Note: the PDK is modified. The flow below ran on IHP SG13G2 with a modified .lib file, in which the cells' delays, pin capacitances and power were randomly rescaled. The results are therefore not those of the original IHP SG13G2. The other PDK files (.lef, .gds, wire RC) are unchanged.

--- src/rtl/io_port_bank_if.sv ---
// Bus between the MMU I/O window and the peripheral bank.
// The master drives address/strobe/write data; the slave answers with read data.
interface io_port_bank_if;
    logic [7:0]  io_addr;
    logic        io_en;
    logic        io_we;
    logic [31:0] io_data_write;
    logic [31:0] io_data_read;

    modport master (
        output io_addr,
        output io_en,
        output io_we,
        output io_data_write,
        input  io_data_read
    );

    modport slave (
        input  io_addr,
        input  io_en,
        input  io_we,
        input  io_data_write,
        output io_data_read
    );
endinterface

--- src/rtl/io_port_bank.sv ---
// Peripheral bank on the MMU I/O window: GPIO out/in, FIFO-buffered 8N1 UART
// transmitter and a free-running cycle counter.
//
// TX FSM states
//   state    | meaning
//   ST_IDLE  | line idle high, waiting for a byte in the FIFO
//   ST_START | start bit (low) for one bit time
//   ST_DATA  | 8 data bits, LSB first, one bit time each
//   ST_STOP  | stop bit (high); chains straight into ST_START if FIFO not empty
//
// uart_tx is registered from the current state, so the line lags the FSM by
// one clock: a byte written at edge N pops at N+1 and drives the start bit from N+2.
module io_port_bank #(
    parameter int          GPIO_W      = 8,
    parameter int          FIFO_DEPTH  = 8,
    parameter int          FIFO_LOG    = 3,
    parameter logic [15:0] DEFAULT_DIV = 16'd104
) (
    input  logic              clk,
    input  logic              reset,
    io_port_bank_if.slave     bus,
    input  logic [GPIO_W-1:0] gpio_in,
    output logic [GPIO_W-1:0] gpio_out,
    output logic              uart_tx
);

    localparam int CNT_W = FIFO_LOG + 1;

    localparam logic [5:0] IDX_GPIO_OUT = 6'd0;
    localparam logic [5:0] IDX_GPIO_IN  = 6'd1;
    localparam logic [5:0] IDX_TXDATA   = 6'd2;
    localparam logic [5:0] IDX_STATUS   = 6'd3;
    localparam logic [5:0] IDX_UART_DIV = 6'd4;
    localparam logic [5:0] IDX_CYCLE    = 6'd5;

    typedef enum logic [1:0] {
        ST_IDLE  = 2'd0,
        ST_START = 2'd1,
        ST_DATA  = 2'd2,
        ST_STOP  = 2'd3
    } tx_state_t;

    // register decode
    logic [5:0] reg_idx;
    logic       wr_en;
    logic       unused_bus_bits;

    assign reg_idx = bus.io_addr[7:2];
    assign wr_en   = bus.io_en & bus.io_we;
    // byte-lane bits and upper write data are don't-care for this bank
    assign unused_bus_bits = ^{bus.io_addr[1:0], bus.io_data_write[31:16]};

    // state
    logic [GPIO_W-1:0] gpio_out_q;
    logic [GPIO_W-1:0] gpio_meta_q;
    logic [GPIO_W-1:0] gpio_sync_q;
    logic [15:0]       uart_div_q;
    logic              overflow_q;
    logic [31:0]       cycle_q;

    logic [7:0]          fifo_mem [FIFO_DEPTH];
    logic [FIFO_LOG-1:0] wr_ptr_q;
    logic [FIFO_LOG-1:0] rd_ptr_q;
    logic [CNT_W-1:0]    count_q;
    logic                fifo_full;
    logic                fifo_empty;
    logic [7:0]          fifo_head;
    logic                push_req;
    logic                push_ok;
    logic                pop;

    tx_state_t   state_q, state_d;
    logic [15:0] bit_cnt_q, bit_cnt_d;
    logic [2:0]  bit_idx_q, bit_idx_d;
    logic [7:0]  shift_q, shift_d;
    logic        tx_q, tx_d;
    logic [15:0] bit_reload;
    logic        bit_done;

    assign fifo_full  = (count_q == CNT_W'(FIFO_DEPTH));
    assign fifo_empty = (count_q == '0);
    assign fifo_head  = fifo_mem[rd_ptr_q];
    assign push_req   = wr_en & (reg_idx == IDX_TXDATA);
    // a pop in the same cycle frees a slot, so a push into a full FIFO still lands
    assign push_ok    = push_req & (~fifo_full | pop);

    // a divider of 0 still gives one clock per bit
    assign bit_reload = (uart_div_q == 16'd0) ? 16'd0 : (uart_div_q - 16'd1);
    assign bit_done   = (bit_cnt_q == 16'd0);

    // GPIO output register
    always_ff @(posedge clk or posedge reset) begin
        if (reset) begin
            gpio_out_q <= '0;
        end else if (wr_en && reg_idx == IDX_GPIO_OUT) begin
            gpio_out_q <= bus.io_data_write[GPIO_W-1:0];
        end
    end

    // two-flop synchroniser for the asynchronous GPIO inputs
    always_ff @(posedge clk or posedge reset) begin
        if (reset) begin
            gpio_meta_q <= '0;
            gpio_sync_q <= '0;
        end else begin
            gpio_meta_q <= gpio_in;
            gpio_sync_q <= gpio_meta_q;
        end
    end

    // UART divider and sticky overflow flag (set on dropped push, W1C on bit 3)
    always_ff @(posedge clk or posedge reset) begin
        if (reset) begin
            uart_div_q <= DEFAULT_DIV;
            overflow_q <= 1'b0;
        end else begin
            if (wr_en && reg_idx == IDX_UART_DIV) begin
                uart_div_q <= bus.io_data_write[15:0];
            end
            if (push_req && !push_ok) begin
                overflow_q <= 1'b1;
            end else if (wr_en && reg_idx == IDX_STATUS && bus.io_data_write[3]) begin
                overflow_q <= 1'b0;
            end
        end
    end

    // free-running cycle counter, wraps naturally
    always_ff @(posedge clk or posedge reset) begin
        if (reset) begin
            cycle_q <= '0;
        end else begin
            cycle_q <= cycle_q + 32'd1;
        end
    end

    // FIFO storage; contents are don't-care until written so no reset
    always_ff @(posedge clk) begin
        if (push_ok) begin
            fifo_mem[wr_ptr_q] <= bus.io_data_write[7:0];
        end
    end

    // FIFO pointers and occupancy
    always_ff @(posedge clk or posedge reset) begin
        if (reset) begin
            wr_ptr_q <= '0;
            rd_ptr_q <= '0;
            count_q  <= '0;
        end else begin
            if (push_ok) begin
                wr_ptr_q <= wr_ptr_q + FIFO_LOG'(1);
            end
            if (pop) begin
                rd_ptr_q <= rd_ptr_q + FIFO_LOG'(1);
            end
            case ({push_ok, pop})
                2'b10:   count_q <= count_q + CNT_W'(1);
                2'b01:   count_q <= count_q - CNT_W'(1);
                default: count_q <= count_q;
            endcase
        end
    end

    // TX FSM state register and datapath registers
    always_ff @(posedge clk or posedge reset) begin
        if (reset) begin
            state_q   <= ST_IDLE;
            bit_cnt_q <= '0;
            bit_idx_q <= '0;
            shift_q   <= '0;
            tx_q      <= 1'b1;
        end else begin
            state_q   <= state_d;
            bit_cnt_q <= bit_cnt_d;
            bit_idx_q <= bit_idx_d;
            shift_q   <= shift_d;
            tx_q      <= tx_d;
        end
    end

    // TX FSM next state, bit timer, shift register and FIFO pop
    always_comb begin
        state_d   = state_q;
        bit_cnt_d = bit_cnt_q;
        bit_idx_d = bit_idx_q;
        shift_d   = shift_q;
        pop       = 1'b0;
        tx_d      = 1'b1;

        case (state_q)
            ST_START: tx_d = 1'b0;
            ST_DATA:  tx_d = shift_q[0];
            default:  tx_d = 1'b1;
        endcase

        case (state_q)
            ST_IDLE: begin
                if (!fifo_empty) begin
                    pop       = 1'b1;
                    shift_d   = fifo_head;
                    bit_cnt_d = bit_reload;
                    state_d   = ST_START;
                end
            end
            ST_START: begin
                if (bit_done) begin
                    bit_cnt_d = bit_reload;
                    bit_idx_d = 3'd0;
                    state_d   = ST_DATA;
                end else begin
                    bit_cnt_d = bit_cnt_q - 16'd1;
                end
            end
            ST_DATA: begin
                if (bit_done) begin
                    bit_cnt_d = bit_reload;
                    shift_d   = {1'b0, shift_q[7:1]};
                    if (bit_idx_q == 3'd7) begin
                        state_d = ST_STOP;
                    end else begin
                        bit_idx_d = bit_idx_q + 3'd1;
                    end
                end else begin
                    bit_cnt_d = bit_cnt_q - 16'd1;
                end
            end
            ST_STOP: begin
                if (bit_done) begin
                    if (!fifo_empty) begin
                        pop       = 1'b1;
                        shift_d   = fifo_head;
                        bit_cnt_d = bit_reload;
                        state_d   = ST_START;
                    end else begin
                        state_d = ST_IDLE;
                    end
                end else begin
                    bit_cnt_d = bit_cnt_q - 16'd1;
                end
            end
            default: state_d = ST_IDLE;
        endcase
    end

    // read mux, combinational from the address; zero when no access
    logic [31:0] rdata;

    always_comb begin
        rdata = '0;
        if (bus.io_en) begin
            case (reg_idx)
                IDX_GPIO_OUT: rdata[GPIO_W-1:0] = gpio_out_q;
                IDX_GPIO_IN:  rdata[GPIO_W-1:0] = gpio_sync_q;
                IDX_TXDATA:   rdata[0] = fifo_full;
                IDX_STATUS: begin
                    rdata[0]         = fifo_full;
                    rdata[1]         = fifo_empty;
                    rdata[2]         = (state_q != ST_IDLE);
                    rdata[3]         = overflow_q;
                    rdata[8 +: CNT_W] = count_q;
                end
                IDX_UART_DIV: rdata[15:0] = uart_div_q;
                IDX_CYCLE:    rdata = cycle_q;
                default:      rdata = '0;
            endcase
        end
    end

    assign bus.io_data_read = rdata;
    assign gpio_out         = gpio_out_q;
    assign uart_tx          = tx_q;

endmodule

--- src/flat_wrapper.sv ---
// flat-port wrapper written by rule: the top's interface ports become plain ports
module io_port_bank_flat 
#(
    parameter int          GPIO_W      = 8,
    parameter int          FIFO_DEPTH  = 8,
    parameter int          FIFO_LOG    = 3,
    parameter logic [15:0] DEFAULT_DIV = 16'd104
)
  (clk, reset, gpio_in, gpio_out, uart_tx, bus_io_addr, bus_io_en, bus_io_we, bus_io_data_write, bus_io_data_read);
  io_port_bank_if bus_i ();
  input  logic clk;
  input  logic reset;
  input  logic [GPIO_W-1:0] gpio_in;
  output logic [GPIO_W-1:0] gpio_out;
  output logic uart_tx;
  input wire logic [$bits(bus_i.io_addr)-1:0] bus_io_addr;
  input wire logic [$bits(bus_i.io_en)-1:0] bus_io_en;
  input wire logic [$bits(bus_i.io_we)-1:0] bus_io_we;
  input wire logic [$bits(bus_i.io_data_write)-1:0] bus_io_data_write;
  output wire logic [$bits(bus_i.io_data_read)-1:0] bus_io_data_read;
  assign bus_i.io_addr = bus_io_addr;
  assign bus_i.io_en = bus_io_en;
  assign bus_i.io_we = bus_io_we;
  assign bus_i.io_data_write = bus_io_data_write;
  assign bus_io_data_read = bus_i.io_data_read;
  io_port_bank #(.GPIO_W(GPIO_W), .FIFO_DEPTH(FIFO_DEPTH), .FIFO_LOG(FIFO_LOG), .DEFAULT_DIV(DEFAULT_DIV)) u_core (.clk(clk), .reset(reset), .bus(bus_i), .gpio_in(gpio_in), .gpio_out(gpio_out), .uart_tx(uart_tx));
endmodule
--- config.mk ---
export PLATFORM = ihp-sg13g2
export DESIGN_NAME = io_port_bank_flat
export DESIGN_NICKNAME = d
export VERILOG_FILES = /design/src/rtl/io_port_bank_if.sv /design/src/rtl/io_port_bank.sv /design/src/flat_wrapper.sv
export SDC_FILE = /design/constraint.sdc
export NUM_CORES = 1
export LEC_CHECK = 0
export ABC_AREA = 1
export BUFFER_PORTS_ARGS = -buffer_cell sg13g2_buf_4
export CORE_UTILIZATION = 40
export DETAILED_ROUTE_END_ITERATION = 8
export HOLD_SLACK_MARGIN = 0.15
export LIB_FILES = /design/modified/sg13g2_stdcell_typ_1p20V_25C.lib
export SLEW_MARGIN = 20
export SYNTH_ARGS = -nofsm -noshare
export SYNTH_HDL_FRONTEND = slang
export SYNTH_SLANG_ARGS = --single-unit
--- constraint.sdc ---
create_clock -name clk -period 5.4 [get_ports clk]
set_input_delay 0.27 -clock clk [delete_from_list [all_inputs] [get_ports clk]]
set_output_delay 0.27 -clock clk [all_outputs]
set_load 0.03 [all_outputs]
--- ihp-sg13g2_excerpts/config.mk ---
# From ihp-sg13g2/config.mk (excerpt)
# A value set with ?= is a default, which the design's own settings replace.
export DONT_USE_CELLS += \
sg13g2_lgcp_1 \
sg13g2_sighold \
sg13g2_slgcp_1 \
sg13g2_dfrbp_2
export IO_PLACER_V ?= Metal2
export IO_PLACER_H ?= Metal3
export CORE_MARGIN ?= 17.5
export PLACE_DENSITY ?= 0.65
export MIN_ROUTING_LAYER    ?= Metal2
export MAX_ROUTING_LAYER    ?= Metal5
--- ihp-sg13g2_excerpts/tech.lef ---
# From ihp-sg13g2/lef/sg13g2_tech.lef (excerpt)
LAYER Metal1
  TYPE ROUTING ;
  DIRECTION HORIZONTAL ;
  PITCH 0.42 ;
  WIDTH 0.16 ;
END Metal1
LAYER Metal2
  TYPE ROUTING ;
  DIRECTION VERTICAL ;
  PITCH 0.48 ;
  WIDTH 0.20 ;
END Metal2
LAYER Metal3
  TYPE ROUTING ;
  DIRECTION HORIZONTAL ;
  PITCH 0.42 ;
  WIDTH 0.20 ;
END Metal3
LAYER Metal4
  TYPE ROUTING ;
  DIRECTION VERTICAL ;
  PITCH 0.48 ;
  WIDTH 0.20 ;
END Metal4
LAYER Metal5
  TYPE ROUTING ;
  DIRECTION HORIZONTAL ;
  PITCH 0.42 ;
  WIDTH 0.20 ;
END Metal5
# From ihp-sg13g2/lef/sg13g2_stdcell.lef (excerpt)
SITE CoreSite
  CLASS CORE ;
  SIZE 0.48 BY 3.78 ;
END CoreSite
--- ihp-sg13g2_excerpts/setRC.tcl ---
# From ihp-sg13g2/setRC.tcl (excerpt)
# kohm/um and pF/um, for estimates until the routed wires are extracted.
set_layer_rc -layer Metal2 -resistance 2.53519E-03 -capacitance 1.69121E-04
set_layer_rc -layer Metal3 -resistance 1.54329E-03 -capacitance 1.82832E-04
set_layer_rc -layer Metal4 -resistance 6.31424E-04 -capacitance 1.66454E-04
set_layer_rc -layer Metal5 -resistance 6.84051E-04 -capacitance 8.57431E-05
set_wire_rc -signal -resistance 2.07259E-03 -capacitance 1.73072E-04
set_wire_rc -clock -resistance 2.48603E-03 -capacitance 1.44812E-04
--- ihp-sg13g2_excerpts/modified/cells.lib ---
/* modified .lib: these are not the original PDK's values */
/* Excerpt of the modified library that the flow read. Cells: for some kinds of gate, the type with
   the most total area after synthesis of the first run. It also covers part of the worst setup path
   after layout of the first run. Delay tables are given for some arcs of that path, cut to the rows
   and columns near its slews and loads. Of an arc's conditions, only those that set its delay on
   the path are kept. The other tables are samples, cut to their first index points. Everything else
   is left out. */
/* /design/modified/sg13g2_stdcell_typ_1p20V_25C.lib (modified) */
library (sg13g2_stdcell_typ_1p20V_25C) {
  delay_model : table_lookup;
  capacitive_load_unit (1,pf);
  leakage_power_unit : "1pW";
  time_unit : "1ns";
  voltage_unit : "1V";
  input_threshold_pct_fall : 50;
  input_threshold_pct_rise : 50;
  nom_voltage : 1.2;
  output_threshold_pct_fall : 50;
  output_threshold_pct_rise : 50;
  slew_lower_threshold_pct_fall : 20;
  slew_lower_threshold_pct_rise : 20;
  slew_upper_threshold_pct_fall : 80;
  slew_upper_threshold_pct_rise : 80;
  power_lut_template (POWER_7x7ds1) {
    variable_1 : input_transition_time;
    variable_2 : total_output_net_capacitance;
  }
  lu_table_template (TIMING_DELAY_7x7ds1) {
    variable_1 : input_net_transition;
    variable_2 : total_output_net_capacitance;
  }
  power_lut_template (passive_POWER_7x1ds1) {
    variable_1 : input_transition_time;
  }
  cell (sg13g2_a21oi_1) {
    area : 9.072;
    cell_leakage_power : 100.74;
    pin (Y) {
      direction : "output";
      function : "!((A1*A2)+B1)";
      max_capacitance : 0.3;
      timing () {
        related_pin : "A1";
        timing_sense : negative_unate;
        timing_type : combinational;
        cell_rise (TIMING_DELAY_7x7ds1) {
          index_1 ("0.0186, 0.0966, 0.174");
          index_2 ("0.001, 0.0234, 0.039");
          values ( \
            "0.0333062, 0.126879, 0.190803", \
            "0.0515799, 0.149925, 0.214149", \
            "0.061583, 0.169301, 0.234343" \
          );
        }
      }
    }
    pin (A1) {
      direction : "input";
      capacitance : 0.00256183;
      rise_capacitance : 0.00253803;
      fall_capacitance : 0.00258563;
    }
    pin (A2) {
      direction : "input";
      capacitance : 0.00259207;
      rise_capacitance : 0.00263145;
      fall_capacitance : 0.00255269;
    }
    pin (B1) {
      direction : "input";
      capacitance : 0.00244655;
      rise_capacitance : 0.00250648;
      fall_capacitance : 0.00238662;
    }
  }
  cell (sg13g2_and2_1) {
    area : 9.072;
    cell_leakage_power : 130.73;
    pin (X) {
      direction : "output";
      function : "(A*B)";
      max_capacitance : 0.3;
      timing () {
        related_pin : "A";
        timing_sense : positive_unate;
        timing_type : combinational;
        cell_rise (TIMING_DELAY_7x7ds1) {
          index_1 ("0.0186, 0.0966");
          index_2 ("0.001, 0.0234");
          values ( \
            "0.0550269, 0.112118", \
            "0.0817444, 0.139643" \
          );
        }
      }
    }
    pin (A) {
      direction : "input";
      capacitance : 0.00282224;
      rise_capacitance : 0.00282425;
      fall_capacitance : 0.00282022;
    }
    pin (B) {
      direction : "input";
      capacitance : 0.00281509;
      rise_capacitance : 0.00287434;
      fall_capacitance : 0.00275584;
    }
  }
  cell (sg13g2_buf_1) {
    area : 7.2576;
    cell_leakage_power : 169.888;
    pin (X) {
      direction : "output";
      function : "A";
      max_capacitance : 0.3;
      timing () {
        related_pin : "A";
        timing_sense : positive_unate;
        timing_type : combinational;
        cell_fall (TIMING_DELAY_7x7ds1) {
          index_1 ("0.0186, 0.0966, 0.174, 0.3294");
          index_2 ("0.001, 0.0234, 0.039");
          values ( \
            "0.062184, 0.127311, 0.168473", \
            "0.100868, 0.16772, 0.20896", \
            "0.124397, 0.192888, 0.234256", \
            "0.156615, 0.229615, 0.270871" \
          );
        }
      }
    }
    pin (A) {
      direction : "input";
      capacitance : 0.00244446;
      rise_capacitance : 0.00247615;
      fall_capacitance : 0.00241277;
    }
  }
  cell (sg13g2_dfrbpq_1) {
    area : 48.9888;
    cell_leakage_power : 673.881;
    pin (Q) {
      direction : "output";
      function : "IQ";
      max_capacitance : 0.3;
      timing () {
        related_pin : "CLK";
        timing_sense : non_unate;
        timing_type : rising_edge;
        cell_fall (TIMING_DELAY_7x7ds1) {
          index_1 ("0.0186, 0.0966, 0.174");
          index_2 ("0.001, 0.0234");
          values ( \
            "0.137314, 0.186115", \
            "0.170786, 0.219699", \
            "0.193288, 0.242175" \
          );
        }
      }
    }
    pin (CLK) {
      direction : "input";
      capacitance : 0.00293586;
      rise_capacitance : 0.00314751;
      fall_capacitance : 0.00268893;
      internal_power () {
        rise_power (passive_POWER_7x1ds1) {
          index_1 ("0.0186, 0.0966");
          values ( \
            "0.0145818, 0.0140719" \
          );
        }
      }
    }
    pin (D) {
      direction : "input";
      capacitance : 0.0015048;
      rise_capacitance : 0.0014941;
      fall_capacitance : 0.0015155;
    }
    pin (RESET_B) {
      direction : "input";
      capacitance : 0.00539186;
      rise_capacitance : 0.00540239;
      fall_capacitance : 0.00538308;
    }
    ff (IQ,IQN) {
      clear : "RESET_B'";
      clocked_on : "CLK";
      next_state : "D";
    }
  }
  cell (sg13g2_inv_1) {
    area : 5.4432;
    cell_leakage_power : 57.3329;
    pin (Y) {
      direction : "output";
      function : "!(A)";
      max_capacitance : 0.3;
      timing () {
        related_pin : "A";
        timing_sense : negative_unate;
        timing_type : combinational;
        cell_rise (TIMING_DELAY_7x7ds1) {
          index_1 ("0.0186, 0.0966, 0.174");
          index_2 ("0.001, 0.0234");
          values ( \
            "0.0228268, 0.0942356", \
            "0.0442151, 0.141391", \
            "0.0548998, 0.178743" \
          );
        }
      }
    }
    pin (A) {
      direction : "input";
      capacitance : 0.00246601;
      rise_capacitance : 0.00251051;
      fall_capacitance : 0.00242151;
    }
  }
  cell (sg13g2_mux2_1) {
    area : 18.144;
    cell_leakage_power : 300.534;
    pin (X) {
      direction : "output";
      function : "(!S*A0)+(S*A1)";
      max_capacitance : 0.3;
      timing () {
        related_pin : "A0";
        timing_sense : positive_unate;
        timing_type : combinational;
        cell_rise (TIMING_DELAY_7x7ds1) {
          index_1 ("0.0186, 0.0966, 0.174");
          index_2 ("0.001, 0.0234, 0.039");
          values ( \
            "0.0878716, 0.166418, 0.21579", \
            "0.127371, 0.206288, 0.255768", \
            "0.154251, 0.234161, 0.283799" \
          );
        }
      }
    }
    pin (A0) {
      direction : "input";
      capacitance : 0.00294738;
      rise_capacitance : 0.00299239;
      fall_capacitance : 0.00290236;
    }
    pin (A1) {
      direction : "input";
      capacitance : 0.00305769;
      rise_capacitance : 0.00310251;
      fall_capacitance : 0.00301286;
    }
    pin (S) {
      direction : "input";
      capacitance : 0.00535333;
      rise_capacitance : 0.00540239;
      fall_capacitance : 0.00530427;
    }
  }
  cell (sg13g2_nand2_1) {
    area : 7.2576;
    cell_leakage_power : 78.8082;
    pin (Y) {
      direction : "output";
      function : "!(A*B)";
      max_capacitance : 0.3;
      internal_power () {
        related_pin : "B";
        rise_power (POWER_7x7ds1) {
          index_1 ("0.0186, 0.0966, 0.174");
          index_2 ("0.001, 0.0234, 0.039");
          values ( \
            "0.00293477, 0.00315674, 0.00311961", \
            "0.00270525, 0.00295194, 0.00295975", \
            "0.00288029, 0.00285916, 0.00291499" \
          );
        }
      }
    }
    pin (A) {
      direction : "input";
      capacitance : 0.00291479;
      rise_capacitance : 0.00295692;
      fall_capacitance : 0.00287266;
    }
    pin (B) {
      direction : "input";
      capacitance : 0.0030079;
      rise_capacitance : 0.00312699;
      fall_capacitance : 0.0028888;
    }
  }
  cell (sg13g2_nand2_2) {
    area : 10.8864;
    pin (Y) {
      direction : "output";
      function : "!(A*B)";
      max_capacitance : 0.6;
      timing () {
        related_pin : "A";
        timing_sense : negative_unate;
        timing_type : combinational;
        cell_rise (TIMING_DELAY_7x7ds1) {
          index_1 ("0.0966, 0.174, 0.3294");
          index_2 ("0.001, 0.0468, 0.078");
          values ( \
            "0.0350747, 0.116417, 0.156807", \
            "0.0431314, 0.146667, 0.191838", \
            "0.0527903, 0.193814, 0.250715" \
          );
        }
      }
    }
    pin (A) {
      direction : "input";
      capacitance : 0.00564754;
      rise_capacitance : 0.00574106;
      fall_capacitance : 0.00555402;
    }
    pin (B) {
      direction : "input";
      capacitance : 0.00577026;
      rise_capacitance : 0.00601183;
      fall_capacitance : 0.00552869;
    }
  }
  cell (sg13g2_nor2_1) {
    area : 7.2576;
    cell_leakage_power : 63.0219;
    pin (Y) {
      direction : "output";
      function : "!(A+B)";
      max_capacitance : 0.3;
    }
    pin (A) {
      direction : "input";
      capacitance : 0.00310149;
      rise_capacitance : 0.00307242;
      fall_capacitance : 0.00313056;
    }
    pin (B) {
      direction : "input";
      capacitance : 0.00297744;
      rise_capacitance : 0.00305263;
      fall_capacitance : 0.00290225;
    }
  }
  cell (sg13g2_nor2b_2) {
    area : 12.7008;
    pin (Y) {
      direction : "output";
      function : "!(A+!B_N)";
      max_capacitance : 0.6;
      timing () {
        related_pin : "A";
        timing_sense : negative_unate;
        timing_type : combinational;
        cell_rise (TIMING_DELAY_7x7ds1) {
          index_1 ("0.0186, 0.0966, 0.174");
          index_2 ("0.001, 0.0468");
          values ( \
            "0.0316436, 0.171926", \
            "0.0528445, 0.20831", \
            "0.0635543, 0.242897" \
          );
        }
      }
    }
    pin (A) {
      direction : "input";
      capacitance : 0.00578508;
      rise_capacitance : 0.00594454;
      fall_capacitance : 0.00562564;
    }
    pin (B_N) {
      direction : "input";
      capacitance : 0.00273408;
      rise_capacitance : 0.00277952;
      fall_capacitance : 0.00268864;
    }
  }
  cell (sg13g2_o21ai_1) {
    area : 9.072;
    cell_leakage_power : 182.362;
    pin (Y) {
      direction : "output";
      function : "!((A1+A2)*B1)";
      max_capacitance : 0.3;
      timing () {
        related_pin : "B1";
        timing_sense : negative_unate;
        timing_type : combinational;
        when : "(!A1 * A2)";
        cell_fall (TIMING_DELAY_7x7ds1) {
          index_1 ("0.0186, 0.0966");
          index_2 ("0.001, 0.0234");
          values ( \
            "0.0192355, 0.0790152", \
            "0.0323308, 0.10389" \
          );
        }
      }
      internal_power () {
        related_pin : "B1";
        rise_power (POWER_7x7ds1) {
          index_1 ("0.0186, 0.0966");
          index_2 ("0.001, 0.0234");
          values ( \
            "0.00346954, 0.00452168", \
            "0.00315534, 0.00403813" \
          );
        }
      }
    }
    pin (A1) {
      direction : "input";
      capacitance : 0.00310183;
      rise_capacitance : 0.00318705;
      fall_capacitance : 0.00301661;
    }
    pin (A2) {
      direction : "input";
      capacitance : 0.00307335;
      rise_capacitance : 0.00324534;
      fall_capacitance : 0.00290137;
    }
    pin (B1) {
      direction : "input";
      capacitance : 0.00295286;
      rise_capacitance : 0.00303565;
      fall_capacitance : 0.00287007;
    }
  }
  cell (sg13g2_tiehi) {
    area : 7.2576;
    cell_leakage_power : 52.8402;
    pin (L_HI) {
      direction : "output";
      function : "1";
    }
  }
  cell (sg13g2_xnor2_1) {
    area : 14.5152;
    cell_leakage_power : 307.732;
    pin (Y) {
      direction : "output";
      function : "!(A^B)";
      max_capacitance : 0.3;
      timing () {
        related_pin : "A";
        timing_sense : non_unate;
        timing_type : combinational;
        cell_rise (TIMING_DELAY_7x7ds1) {
          index_1 ("0.0186, 0.0966");
          index_2 ("0.001, 0.0234");
          values ( \
            "0.0402531, 0.137947", \
            "0.060634, 0.161751" \
          );
        }
      }
    }
    pin (A) {
      direction : "input";
      capacitance : 0.0062964;
      rise_capacitance : 0.00633358;
      fall_capacitance : 0.00625923;
    }
    pin (B) {
      direction : "input";
      capacitance : 0.00569891;
      rise_capacitance : 0.00572276;
      fall_capacitance : 0.00567505;
    }
  }
}
Results with the modified .lib:
; ---- After elaboration in Yosys (flattened, before gate mapping)
; Memory sizes are Yosys's and may differ from the RTL's.
; Index checks and enable logic that the tools add are counted.
[classes]
bitwise = 5
addsub = 8
n_mux = 36
n_reduce_logical = 21
eq_ne = 18
[ops]
columns = operator, n
row1 = $mux 16, 5
row2 = $pmux 16 s3, 1
row3 = $add 32x1->32 const B, 1
row4 = $logic_not 16->1, 2
row5 = $mux 32, 1
row6 = $sub 16x1->16 const B, 2
row7 = $mux 8, 3
row8 = $pmux 8 s3, 1
row9 = $pmux 4 s2, 2
row10 = $pmux 4 s4, 1
row11 = $pmux 3 s5, 1
row12 = $eq 6x2->1 const B, 2
row13 = $eq 6x3->1 const B, 2
row14 = $pmux 4 s3, 1
row15 = $mux 2, 5
row16 = $add 3x1->3 const B, 3
row17 = $mux 3, 3
row18 = $ne 2x1->1 const B, 4
row19 = $pmux 2 s4, 1
row20 = $reduce_bool 2->1, 4
row21 = $mux 1, 7
row22 = $eq 2x2->1 const B, 3
row23 = $eq 6x1->1 const B, 1
row24 = $logic_not 6->1, 1
row25 = other kinds (21), 31
[word_totals]
input_bits = 52
ramBits = 64
register_bits = 113
elab_cells = 103
output_inout_bits = 41
n_memories = 1
[mem_list]
columns = name, depth, width, rd, rd_clocked_by_memory_dff, write_ports, line_no
row1 = u_core.fifo_mem, 8, 8, 1, 0, 1, io_port_bank.sv:61  ; logic [7:0] fifo_mem [FIFO_DEPTH];

; ---- Logic depth before layout (Yosys ltp)
; Gate-level depths: netlist of the first run.
[depth]
depth_word = 9
ltp_mapped = 23
depth_no_buf = 22

; ---- Least setup slack after synthesis of the first run
; No wires, ideal clock.
[synth_timing]
path_kind = reg2reg
start = register u_core.bit_cnt_q[0]
end = memory u_core.fifo_mem[6][5]
required_ps = 5293
t_arrival_ps = 1818
setup_time_ps = 107
path_stages_with_launch = 22
n_path_buf = 3
period_less_slack_ps = 1925
setup_slack_ps = 3475
path_cell_list = dfrbpq_1 -> nor2_2 -> nand2_2 -> nor4_2 -> nand2_2 -> nor2_2 -> nand2_2 -> nor2_2 -> nand2_2 -> nor2_2 -> nand4_1 -> o21ai_1 -> buf_4 -> nand2_2 -> nand2_2 -> nand2_2 -> nor2b_2 -> nand3_1 -> buf_4 -> buf_8 -> nand2_1 -> o21ai_1
[synth_between]
elab_chain_cells = 7
[synth_rtl]
columns = item, line_no
row1 = from (decl), io_port_bank.sv:73  ; logic [15:0] bit_cnt_q, bit_cnt_d;
row2 = from (signal assigned), io_port_bank.sv:175  ; bit_cnt_q <= bit_cnt_d;
row3 = $logic_not 16->1, io_port_bank.sv:89  ; assign bit_done = (bit_cnt_q == 16'd0);
row4 = $mux 1, io_port_bank.sv:229  ; if (bit_done) begin
row5 = $pmux 1 s2, io_port_bank.sv:197  ; case (state_q)
row6 = $or 1x1->1, io_port_bank.sv:85  ; assign push_ok = push_req & (~fifo_full | pop);
row7 = $and 1x1->1, io_port_bank.sv:85
row8 = $mux 1, io_port_bank.sv:139  ; if (push_ok) begin
row9 = $mux 1 (not written as such), io_port_bank.sv:140  ; fifo_mem[wr_ptr_q] <= bus.io_data_write[7:0];
row10 = to (decl), io_port_bank.sv:61
; Every way passes these cells.

; ---- Worst setup path in the final report of the first run
[layout_timing]
start = register u_core.bit_cnt_q[1]
end = memory u_core.fifo_mem[5][5]
; Same word-level chain as after synthesis.

; ---- Cells and area after synthesis of the first run, for the excerpt's cell types
[synth_cells_by_type]
columns = cell, n, area_um2
row1 = dfrbpq_1, 177, 8671.0
row2 = o21ai_1, 152, 1378.9
row3 = nand2_1, 154, 1117.7
row4 = a21oi_1, 72, 653.2
row5 = inv_1, 102, 555.2
row6 = nor2_1, 74, 537.1
row7 = xnor2_1, 35, 508.0
row8 = buf_1, 33, 239.5
row9 = nand2_2, 11, 119.8
row10 = mux2_1, 4, 72.6
row11 = nor2b_2, 3, 38.1
row12 = and2_1, 4, 36.3
row13 = tiehi, 1, 7.3
row14 = other types (17), 168, 1842.0
row15 = all cells, 990, 15776.6

; ---- Worst setup path after layout of the first run, arc by arc
; With extracted wires. A load is pins plus wire; the timer also models wire resistance, so a delay can differ from the table's value at that load.
[layout_launch]
path_kind = reg2reg
launch_clk_at_ns = 0.4636
[layout_path_arcs]
columns = cell, pins, edges, wire_delay_in_ns, in_slew_ns, output_load_pF, arc_delay_ns, t_out_ns
row1 = dfrbpq_1, CLK->Q, rise->fall, 0.0000, 0.0320, 0.0177, 0.1794, 0.6430
row2 = nor2_2, B->Y, fall->rise, 0.0002, 0.0554, 0.0112, 0.0770, 0.7202
row3 = nand2_2, A->Y, rise->fall, 0.0001, 0.0691, 0.0169, 0.0726, 0.7930
row4 = nor4_2, D->Y, fall->rise, 0.0003, 0.0606, 0.0184, 0.1866, 0.9799
row5 = nand2_2, A->Y, rise->fall, 0.0003, 0.2141, 0.0115, 0.0901, 1.0702
row6 = nor2_2, B->Y, fall->rise, 0.0001, 0.0667, 0.0138, 0.0899, 1.1603
row7 = nand2_2, A->Y, rise->fall, 0.0001, 0.0807, 0.0116, 0.0642, 1.2246
row8 = nor2_2, B->Y, fall->rise, 0.0001, 0.0491, 0.0186, 0.0995, 1.3242
row9 = nand2_2, A->Y, rise->fall, 0.0001, 0.0976, 0.0145, 0.0762, 1.4006
row10 = nor2_2, B->Y, fall->rise, 0.0001, 0.0586, 0.0110, 0.0772, 1.4778
row11 = nand4_1, A->Y, rise->fall, 0.0001, 0.0685, 0.0077, 0.1161, 1.5939
row12 = o21ai_1, A2->Y, fall->rise, 0.0001, 0.1096, 0.0371, 0.2217, 1.8157
row13 = nand2_2, A->Y, rise->fall, 0.0012, 0.2439, 0.0382, 0.1799, 1.9968
row14 = nand2_2, A->Y, fall->rise, 0.0003, 0.1522, 0.0126, 0.0655, 2.0626
row15 = nand2_2, A->Y, rise->fall, 0.0001, 0.0514, 0.0462, 0.1293, 2.1920
row16 = nor2b_2, A->Y, fall->rise, 0.0011, 0.1574, 0.0204, 0.1351, 2.3282
row17 = nand3_1, A->Y, rise->fall, 0.0002, 0.1207, 0.0228, 0.2017, 2.5302
row18 = buf_1, A->X, fall->fall, 0.0003, 0.1912, 0.0187, 0.1823, 2.7127
row19 = buf_1, A->X, fall->fall, 0.0001, 0.0815, 0.0388, 0.1996, 2.9125
row20 = nand2_1, A->Y, fall->rise, 0.0015, 0.1479, 0.0046, 0.0600, 2.9740
row21 = o21ai_1, B1->Y, rise->fall, 0.0000, 0.0466, 0.0030, 0.0296, 3.0037
[layout_capture]
t_arrival_ns = 3.0037
required_ns = 5.7592
setup_slack_ns = 2.7555

Results with the modified .lib:
==> run_results.csv, run 1 <==
group,metric,value,unit
die,initial_core_util,0.405,
placement,gp_congestion,0.453,
timing,finClkSkew,0.0127,ns
synth,avgSynthCellArea,15.9,um2
clocking,h-tree-depth,5,
timing,grt_setup_unrepaired,"false",
placement,dp_hpwl,23000,um
detailed_routing,drc,0,
placement,place_area,17400,um2
cells_and_area,diodes,0,
critical_path,slowest_stage,"o21ai_1",
cells_and_area,layout.nets,1284,
power,p_leak,1330,nW
critical_path,r2r_end,"u_core.fifo_mem[5][5]",
timing,fin_hold_ws,0.168,ns
worst_hold_path,hold_depth,0,
synth,synthFlopType,"dfrbpq_1",
detailed_routing,drtAntennaViolNets,0,
worst_hold_path,min_path_type,"reg2reg",
critical_path,reg2reg_setup_slack,2.76,ns
clocking,cts_tree,"built",
clocking,clockBufferDepth,3,
synth,netlist.area_leader.share,0.550,
global_route,grt_overflow,0,
timing,post-route-period-util,0.490,
die,n_tap_cell,0,
global_route,grt_antenna_before_repair,0,
timing,period_minus_slack,2.64,ns
critical_path,worstPathCellList,"nor2_2 -> nand2_2 -> nor4_2 -> nand2_2 -> nor2_2 -> nand2_2 -> nor2_2 -> nand2_2 -> nor2_2 -> nand4_1 -> o21ai_1 -> nand2_2 -> nand2_2 -> nand2_2 -> nor2b_2 -> nand3_1 -> buf_1 -> buf_1 -> nand2_1 -> o21ai_1",
synth,ys_types,30,
detailed_routing,drt-total-wl,30000,um
die,core-area,39000,um2
power,ir_drop,17.0,mV
clocking,cts_setup_buffers,0,
cells_and_area,final_cells,1245,
placement,dp_cells,1153,
critical_path,worstPathRequired,5.76,ns
synth,yosys_warnings,1,
critical_path,reg2regPathDepth,20,
timing,slew_headroom,0.846,
timing,tightestPinTransition,0.386,ns
run_status,violations,"fanout limit",
synth,syn-instance-count,990,
die,die_h,234,um
cells_and_area,regArea,8670,um2
critical_path,crit_family,"simple AND/OR/NAND/NOR gates",
critical_path,endpoint_kind,"register",
power,power_density,228,nW/um2
detailed_routing,via_per_inst,5.79,
global_route,grt_first_pass_wirelength,47600,um
synth,synth_top_area_cell,"dfrbpq_1",
global_route,grt_pass1_vias,7316,
synth,synth-seq-area-share,0.550,
run_status,status,"finished, violations left",
timing,tns,0,ns
cells_and_area,layout-drive-gt1-share,0.132,
die,die_w,234,um
clocking,numClockSinks,177,
cells_and_area,syn2layout_area_growth,23.3,%
critical_path,crit_type,"reg2reg",
clocking,clk_pin_slew,0.03,ns
placement,io_buffers,74,
timing,hold_violations,0,
detailed_routing,avgRoutedWirePerCell,24.1,um
critical_path,slowest_delay,0.22,ns
detailed_routing,num_vias,7203,
die,boundaryPins,93,
synth,yosysMostFrequentCell,"dfrbpq_1",
critical_path,crit_end,"u_core.fifo_mem[5][5]",
global_route,grt_usage,0.0738,
die,design.die.area,54600,um2
critical_path,r2r_start,"u_core.bit_cnt_q[1]",
clocking,clock_latency,0.46,ns
detailed_routing,wl_metal2,16100,um
critical_path,cp-start-kind,"register",
power,p_total,4.43,mW
detailed_routing,drt_pass1_iterations,4,
synth,syn-cell-area,15800,um2
cells_and_area,finish.instance_area,19500,um2
die,rows,52,
global_route,grt_max_degree,17,
timing,drv_fanout,1,
critical_path,cp_num_buf_inv,2,
critical_path,critPathArrivalTime,3.00,ns
clocking,cts_root_buffer,"buf_8",
timing,fmax,378,MHz
detailed_routing,metal3_wirelength,13200,um
flow_run,cap_violations,0,
timing,report.final.slew_viol_count,0,
synth,synthTopCellsByCount,"177 x dfrbpq_1, 154 x nand2_1, 152 x o21ai_1, 102 x inv_1, 74 x nor2_1",
synth,synth-seq-cells,177,
detailed_routing,drt_iter0_drc,363,
cells_and_area,multi_input_area,6020,um2
synth,yosys-top-cells-area,"dfrbpq_1 55%, o21ai_1 8.7%, nand2_1 7.1%, a21oi_1 4.1%, inv_1 3.5%",
critical_path,crit_start,"u_core.bit_cnt_q[1]",
critical_path,path_max_fanout,8,
cells_and_area,fillCellCount,2231,
detailed_routing,dr_wl_metal4,724,um
critical_path,cp.depth,20,
critical_path,cpMostUsedCell,"nand2_2",
timing,finalSetupViolCount,0,
clocking,cts_buffers,49,
## how the worst min path moves through the flow
stage | from | slack (ns) | endpoint
final | u_core.gpio_meta_q[7] | 0.17 | u_core.gpio_sync_q[7]
after global routing | u_core.gpio_meta_q[2] | 0.17 | u_core.gpio_sync_q[2]
after CTS | bus_io_en | 0.15 | u_core.overflow_q
after detailed placement | u_core.gpio_meta_q[2] | 0.16 | u_core.gpio_sync_q[2]
after global placement | u_core.gpio_meta_q[7] | 0.16 | u_core.gpio_sync_q[7]
after floorplan | u_core.gpio_meta_q[0] | 0.16 | u_core.gpio_sync_q[0]
## per-stage QoR
stage	util	worst slack, ns
after detailed placement	0.445	2.78
after global routing	0.499	2.50
after global placement	0.445	2.85
after CTS	0.499	2.76
after floorplan	-	2.72
final	0.499	2.76
## sequential cells by signal, summed over array words and instances (netlist names)
signal              cells
u_core.rd_ptr_q         3
u_core.uart_tx          1
u_core.shift_q          8
u_core.count_q          4
u_core.gpio_out         8
u_core.gpio_meta_q      8
u_core.gpio_sync_q      8
u_core.bit_cnt_q       16
u_core.cycle_q         32
u_core.overflow_q       1
u_core.fifo_mem        64
u_core.state_q          2
u_core.uart_div_q      16
u_core.wr_ptr_q         3
u_core.bit_idx_q        3
## power breakdown
| part | total [mW] | switching (mW) | internal, mW |
|---|---|---|---|
| registers | 2.44 | 0.0288 | 2.41 |
| clock network | 1.80 | 0.444 | 1.36 |
| logic | 0.190 | 0.0845 | 0.106 |
## repair_timing
action	4_1_cts	5_1_grt
hold endpoints to repair	35	0
gates resized for setup	0	0
setup endpoints to repair	0	0
hold buffers	28	0
## layout make-up
cell class / instances / area share
Inverter: 105 / 0.0298
Clock buffer: 64 / 0.0843
Timing Repair Buffer: 177 / 0.107
Sequential cell: 177 / 0.446
Tie cell: 64 / 0.0239
Multi-Input combinational cell: 658 / 0.309
## logic make-up after synthesis
kind of cell           Yosys count  synth area share
AO/OA/AOI/OAI                  268             0.160
buffers and inverters          154            0.0684
XOR/XNOR                        44            0.0405
AND/OR/NAND/NOR                342             0.176
flip-flops                     177             0.550
other                            1          0.000460
multiplexers                     4           0.00460
## placed cells by master (no fill, tap or decap), types with 7 or more instances in the layout
master and instances:
dlygate4sd3_1 28, inv_1 102, nor2_2 7, tiehi 64, nand4_1 12, nor2b_1 13
buf_4 74, nand2_2 11, xnor2_1 35, nand2_1 154, o21ai_1 152, xor2_1 9
a21oi_1 72, a22oi_1 38, buf_1 75, buf_2 15, buf_16 16, nor2_1 74
nand3_1 38, dfrbpq_1 177, nand2b_1 18, buf_8 33
## per-layer routing
layer / GRT usage / share of wire / vias to the layer above
Metal4: 0 / 0.024 / 0
Metal1: - / - / 3861
Metal3: 0.118 / 0.44 / 123
Metal5: 0 / 0 / -
Metal2: 0.183 / 0.54 / 3219
Note: power is estimated with default switching activity, not from simulation.
==> run 2, diff against run 1 <==
--- a/config.mk
+++ b/config.mk
@@ -5,7 +5,7 @@
 export SDC_FILE = /design/constraint.sdc
 export NUM_CORES = 1
 export LEC_CHECK = 0
-export ABC_AREA = 1
+export ABC_AREA = 0
 export BUFFER_PORTS_ARGS = -buffer_cell sg13g2_buf_4
 export CORE_UTILIZATION = 40
 export DETAILED_ROUTE_END_ITERATION = 8
==> constraint.sdc (replaced) <==
create_clock -name clk -period 2.5 [get_ports clk]
set_input_delay 0.125 -clock clk [delete_from_list [all_inputs] [get_ports clk]]
set_output_delay 0.125 -clock clk [all_outputs]
set_load 0.03 [all_outputs]
Results with the modified .lib:
==> run 2 against run 1 <==
The flow still finishes with violations (fanout limit). Non-clock buffer count increased by 1. Largest cell class unchanged. Critical path depth decreased by 11. Clock skew decreased by 0.0043 ns. Via count decreased by 9.4%. Total power increased to 2.6 times the previous value. Global-route usage decreased by 0.19 points. Register-to-register slack got worse by 2.1 ns. Largest power group unchanged.
==> run_results.csv, run 2 <==
group,metric,value,unit
run_status,status,"finished, violations left",
run_status,violations,"fanout limit",
cells_and_area,fillCellCount,2111,
power,p_leak,1370,nW
detailed_routing,num_vias,6524,
placement,gp_congestion,0.554,
detailed_routing,drt_iter0_drc,350,
critical_path,endpoint_kind,"primary output",
cells_and_area,layout-drive-gt1-share,0.138,
cells_and_area,reg.largest.list,"u_core.fifo_mem x64, u_core.cycle_q x32",
detailed_routing,drt_pass1_iterations,4,
global_route,grt_first_pass_wirelength,47000,um
timing,fmax,477,MHz
power,ir_drop,6.58,mV
timing,hold_violations,0,
synth,netlist.area_leader.share,0.534,
timing,grt_setup_unrepaired,"false",
clocking,cts_setup_buffers,0,
cells_and_area,layout_commonest_cell,"dfrbpq_1",
global_route,grt_pass1_vias,6932,
clocking,clk_pin_slew,0.03,ns
power,p_total,11.4,mW
global_route,grt_overflow,0,
timing,slew_headroom,0.696,
synth,yosys-top-cells-area,"dfrbpq_1 53%, mux2_1 11%, mux4_1 3.8%, xnor2_1 3.3%, nor2_1 2.7%",
die,die_w,236,um
clocking,clockBufferDepth,3,
critical_path,crit_start,"bus_io_addr[3]",
detailed_routing,via_per_inst,6.12,
timing,drv_fanout,1,
cells_and_area,layout_common_cells,"177 x dfrbpq_1, 100 x mux2_1, 74 x buf_4",
worst_hold_path,min_path_type,"reg2reg",
synth,syn-instance-count,833,
timing,post-route-period-util,0.839,
cells_and_area,syn2layout_area_growth,22.2,%
clocking,numClockSinks,177,
worst_hold_path,hp-start,"u_core.gpio_meta_q[3]",
detailed_routing,drtAntennaViolNets,0,
placement,place_area,17600,um2
synth,synthFlopType,"dfrbpq_1",
die,core-area,39500,um2
timing,report.final.slew_viol_count,0,
synth,synthTopCellsByCount,"177 x dfrbpq_1, 100 x mux2_1, 60 x nor2_1, 58 x nand2_1, 50 x buf_1",
critical_path,path_max_fanout,8,
clocking,cts_buffers,49,
placement,dp_hpwl,21700,um
die,boundaryPins,93,
cells_and_area,regMostFlops,"u_core.fifo_mem",
critical_path,cp-start-kind,"primary input",
global_route,grt_max_degree,17,
timing,period_minus_slack,2.10,ns
die,n_tap_cell,0,
timing,finClkSkew,0.00841,ns
synth,synth-seq-area-share,0.534,
cells_and_area,largest_register_ffs,64,
timing,finalSetupViolCount,0,
synth,ys_types,34,
clocking,clock_latency,0.46,ns
die,die_h,236,um
flow_run,cap_violations,0,
placement,io_buffers,74,
timing,tightestPinTransition,0.761,ns
critical_path,worstPathRequired,2.38,ns
timing,setup_ws,0.402,ns
detailed_routing,drc,0,
critical_path,r2r_start,"u_core.bit_cnt_q[10]",
synth,avgSynthCellArea,19.5,um2
clocking,cts_root_buffer,"buf_8",
synth,yosys_warnings,1,
synth,yosysMostFrequentCell,"dfrbpq_1",
synth,syn-cell-area,16200,um2
cells_and_area,layout.nets,1105,
detailed_routing,avgRoutedWirePerCell,27.9,um
power,power_density,573,nW/um2
critical_path,crit_type,"in2out",
global_route,grt_antenna_before_repair,0,
cells_and_area,diodes,0,
synth,synth-seq-cells,177,
timing,tns,0,ns
die,rows,52,
clocking,h-tree-depth,5,
detailed_routing,drt-total-wl,29700,um
clocking,cts_tree,"built",
synth,synth_top_area_cell,"dfrbpq_1",
cells_and_area,finish.instance_area,19800,um2
die,design.die.area,55900,um2
placement,pre_cts_ws,0.652,ns
die,initial_core_util,0.411,
critical_path,critPathArrivalTime,1.97,ns
global_route,grt_usage,0.0719,
-- run 2: changes by cell type in the layout (fill, tap and decap cells not counted), sizes merged, moves of 9 or more --
cell / change
a21oi: -25
a22oi: -10
and2: +23
inv: -79
mux2: +96
mux4: +16
nand2: -107
nand2b: -13
nand3: -15
nor2: -21
nor3: +21
nor4: +14
o21ai: -109
xor2: +9
-- run 2: worst max-delay path: stages --
cell,delay (ns)
dlygate4sd3_1,0.43
buf_4,0.11
nor4_1,0.11
and2_1,0.17
nand2_1,0.23
nor2_1,0.30
buf_1,0.26
and2_1,0.12
buf_4,0.12
-- run 2: final cells by class --
type	count	area, um2	area share
inverter	26	143	0.00722
sequential	177	8670	0.437
timing repair buffer	178	2140	0.108
clock buffer	64	1640	0.0827
tie	64	464	0.0234
multi-input combinational	557	6780	0.342
-- run 2: where the power goes --
part	switching [mW]	internal [mW]
Sequential	0.201	5.52
Combinational	0.608	1.14
Clock	0.976	2.93
-- run 2: per-layer routing --
layer | up-vias | wire, um | GRT usage
Metal5 | - | 53 | 0.000501
Metal3 | 101 | 13400 | 0.117
Metal4 | 2 | 705 | 0.00209
Metal2 | 2958 | 15600 | 0.174
Metal1 | 3463 | - | -
-- run 2: kinds of logic (layout without fill, tap and decap cells) --
| kind of cell | count (synthesis) | after routing | synth area share |
|---|---|---|---|
| AO/OA/AOI/OAI | 132 | 132 | 0.0813 |
| flip-flops | 177 | 177 | 0.534 |
| buffers and inverters | 98 | 268 | 0.0477 |
| AND/OR/NAND/NOR | 254 | 254 | 0.138 |
| other | 1 | 64 | 0.000447 |
| multiplexers | 116 | 116 | 0.149 |
| XOR/XNOR | 55 | 55 | 0.0492 |
-- run 2: through the flow --
stage               utilization  instances  hold WS [ns]
floorplan                     -        896         0.154
global placement          0.446        968         0.163
detailed placement        0.446        968         0.164
CTS                       0.502       1066         0.170
global route              0.502       1066         0.165
finish                    0.502       1066         0.172
-- run 2: final timing paths --
check	end	slack, ns	cells after the start
setup / recovery	bus_io_data_read[31]	0.40	9
setup reg to reg	u_core.fifo_mem[3][6]	0.65	7
hold / removal	u_core.gpio_sync_q[3]	0.17	0
hold reg to reg	u_core.gpio_sync_q[3]	0.17	0
max in group asynchronous	u_core.shift_q[1]	1.35	6
min in group asynchronous	u_core.gpio_sync_q[3]	0.41	3
-- run 2: what timing repair did --
action / 4_1_cts / 5_1_grt
resized for setup: 0 / 0
endpoints found under the hold margin: 101 / 0
hold buffers: 34 / 0
==> run 3, diff against run 2 <==
==> constraint.sdc (replaced) <==
create_clock -name clk -period 1.85 [get_ports clk]
set_input_delay 0.0925 -clock clk [delete_from_list [all_inputs] [get_ports clk]]
set_output_delay 0.0925 -clock clk [all_outputs]
set_load 0.03 [all_outputs]
Results with the modified .lib:
==> run 3 against run 2 <==
The run still ends with fanout limit unresolved. Sequential power increased by 35%. Setup slack worse by 0.36 ns. Via count increased by 1.8%. Clock skew shrank 0.0023 ns. First-iteration DRC count grew 15%. Largest cell class unchanged. Largest power group unchanged. Highest routed layer is now Metal4.
==> run_results.csv, run 3 (synthesized netlist as in run 2, its figures left out) <==
group,metric,value,unit
clocking,cts_root_buffer,"buf_8",
global_route,grt_max_degree,17,
die,initial_core_util,0.411,
power,switching_share,0.157,
detailed_routing,drc,0,
detailed_routing,num_vias,6640,
placement,dp_hpwl,21800,um
critical_path,r2r_start,"u_core.bit_cnt_q[10]",
placement,io_buffers,74,
placement,pre_cts_ws,0.176,ns
power,p_leak,1360,nW
timing,setup_ws,0.0389,ns
cells_and_area,finish.instance_area,20100,um2
timing,tns,0,ns
global_route,grt_usage,0.0722,
detailed_routing,avgRoutedWirePerCell,27.3,um
critical_path,worstPathRequired,2.20,ns
die,die_h,236,um
power,internal_power,13.0,mW
timing,fmax,552,MHz
power,p_switching,2.41,mW
timing,drv_fanout,1,
global_route,grt_first_pass_wirelength,47300,um
placement,dp_cells,984,
clocking,cts_buffers,49,
power,ir_drop,17.7,mV
timing,tightestPinTransition,0.410,ns
cells_and_area,fin_util,0.508,
cells_and_area,syn2layout_area_growth,23.6,%
critical_path,endpoint_kind,"register",
clocking,cts_tree,"built",
critical_path,r2r_end,"u_core.fifo_mem[3][2]",
critical_path,critPathArrivalTime,2.16,ns
power,power_density,767,nW/um2
cells_and_area,final_cells,1087,
timing,grt_setup_unrepaired,"false",
die,boundaryPins,93,
cells_and_area,diodes,0,
global_route,grt_pass1_vias,7043,
clocking,h-tree-depth,5,
timing,hold_violations,0,
die,core-area,39500,um2
timing,period_minus_slack,1.81,ns
clocking,clock_latency,0.46,ns
critical_path,crit_start,"bus_io_we",
clocking,numClockSinks,177,
die,n_tap_cell,0,
detailed_routing,drt_pass1_iterations,4,
cells_and_area,layout_common_cells,"177 x dfrbpq_1, 100 x mux2_1, 75 x buf_4",
clocking,cts_setup_buffers,0,
clocking,clockBufferDepth,3,
cells_and_area,layout_commonest_cell,"dfrbpq_1",
cells_and_area,regMostFlops,"u_core.fifo_mem",
run_status,status,"finished, violations left",
timing,report.final.slew_viol_count,0,
global_route,grt_antenna_before_repair,0,
power,power_frac_seq,0.501,
die,rows,52,
cells_and_area,largest_register_ffs,64,
critical_path,cp-start-kind,"primary input",
worst_hold_path,min_path_type,"reg2reg",
critical_path,path_max_fanout,2,
critical_path,reg2reg_setup_slack,0.16,ns
timing,slew_headroom,0.836,
detailed_routing,via_per_inst,6.11,
critical_path,reg2regPathDepth,7,
cells_and_area,layout-drive-gt1-share,0.149,
timing,finClkSkew,0.00614,ns
detailed_routing,drt_iter0_drc,404,
placement,place_area,17800,um2
die,design.die.area,55900,um2
die,die_w,236,um
timing,finalSetupViolCount,0,
critical_path,crit_end,"u_core.overflow_q",
power,pwr-share-comb,0.157,
detailed_routing,drt-total-wl,29700,um
cells_and_area,fillCellCount,2145,
timing,fin_hold_ws,0.170,ns
timing,post-route-period-util,0.979,
power,p_total,15.4,mW
critical_path,crit_type,"in2reg",
cells_and_area,reg.largest.list,"u_core.fifo_mem x64, u_core.cycle_q x32",
clocking,cts_resized,0,
power,clockPowerShare,0.342,
global_route,grt_overflow,0,
placement,gp_congestion,0.549,
clocking,clk_pin_slew,0.03,ns
detailed_routing,drtAntennaViolNets,0,
run_status,violations,"fanout limit",
flow_run,cap_violations,0,
cells_and_area,layout.nets,1126,
## run 3: routing by layer
metal   GRT usage  vias up  wire length (um)
Metal5          0        -                 0
Metal4   0.000388        0               544
Metal3      0.119      117             13600
Metal2      0.174     3018             15500
Metal1          -     3505                 -
## run 3: critical path, cell delays in order
cell and delay, ns:
dlygate4sd3_1 0.44, buf_4 0.13, nand4_1 0.08, dlygate4sd3_1 0.47, o21ai_1 0.06, dlygate4sd3_1 0.44, o21ai_1 0.03, dlygate4sd3_1 0.43
## run 3: worst min-delay path by stage
stage,startpoint,to,depth (start not counted)
finish,u_core.gpio_meta_q[1],u_core.gpio_sync_q[1],0
global route,gpio_in[2],u_core.gpio_meta_q[2],2
CTS,gpio_in[4],u_core.gpio_meta_q[4],2
detailed placement,u_core.gpio_meta_q[0],u_core.gpio_sync_q[0],0
global placement,u_core.gpio_meta_q[0],u_core.gpio_sync_q[0],0
floorplan,gpio_in[0],u_core.gpio_meta_q[0],0
## run 3: power groups by stage
stage / combinational [mW] / clock [mW] / sequential, mW
floorplan: 2.03 / 0 / 7.66
global placement: 2.30 / 0 / 7.78
detailed placement: 2.33 / 0 / 7.78
CTS: 2.40 / 5.31 / 7.72
global route: 2.56 / 5.50 / 7.76
finish: 2.41 / 5.27 / 7.71
## run 3: layout make-up
cell class / count / area, um2 / share of cell area
repair buffers: 199 / 2370 / 0.118
multi-input cells: 557 / 6780 / 0.338
tie cells: 64 / 464 / 0.0231
clock buffers: 64 / 1640 / 0.0817
flip-flops and latches: 177 / 8670 / 0.432
inverters: 26 / 143 / 0.00714
## run 3: what timing repair did
| item | CTS | global route |
|---|---|---|
| endpoints found under the hold margin | 115 | 3 |
| hold buffers | 36 | 3 |
| endpoints found under the setup margin | 0 | 0 |
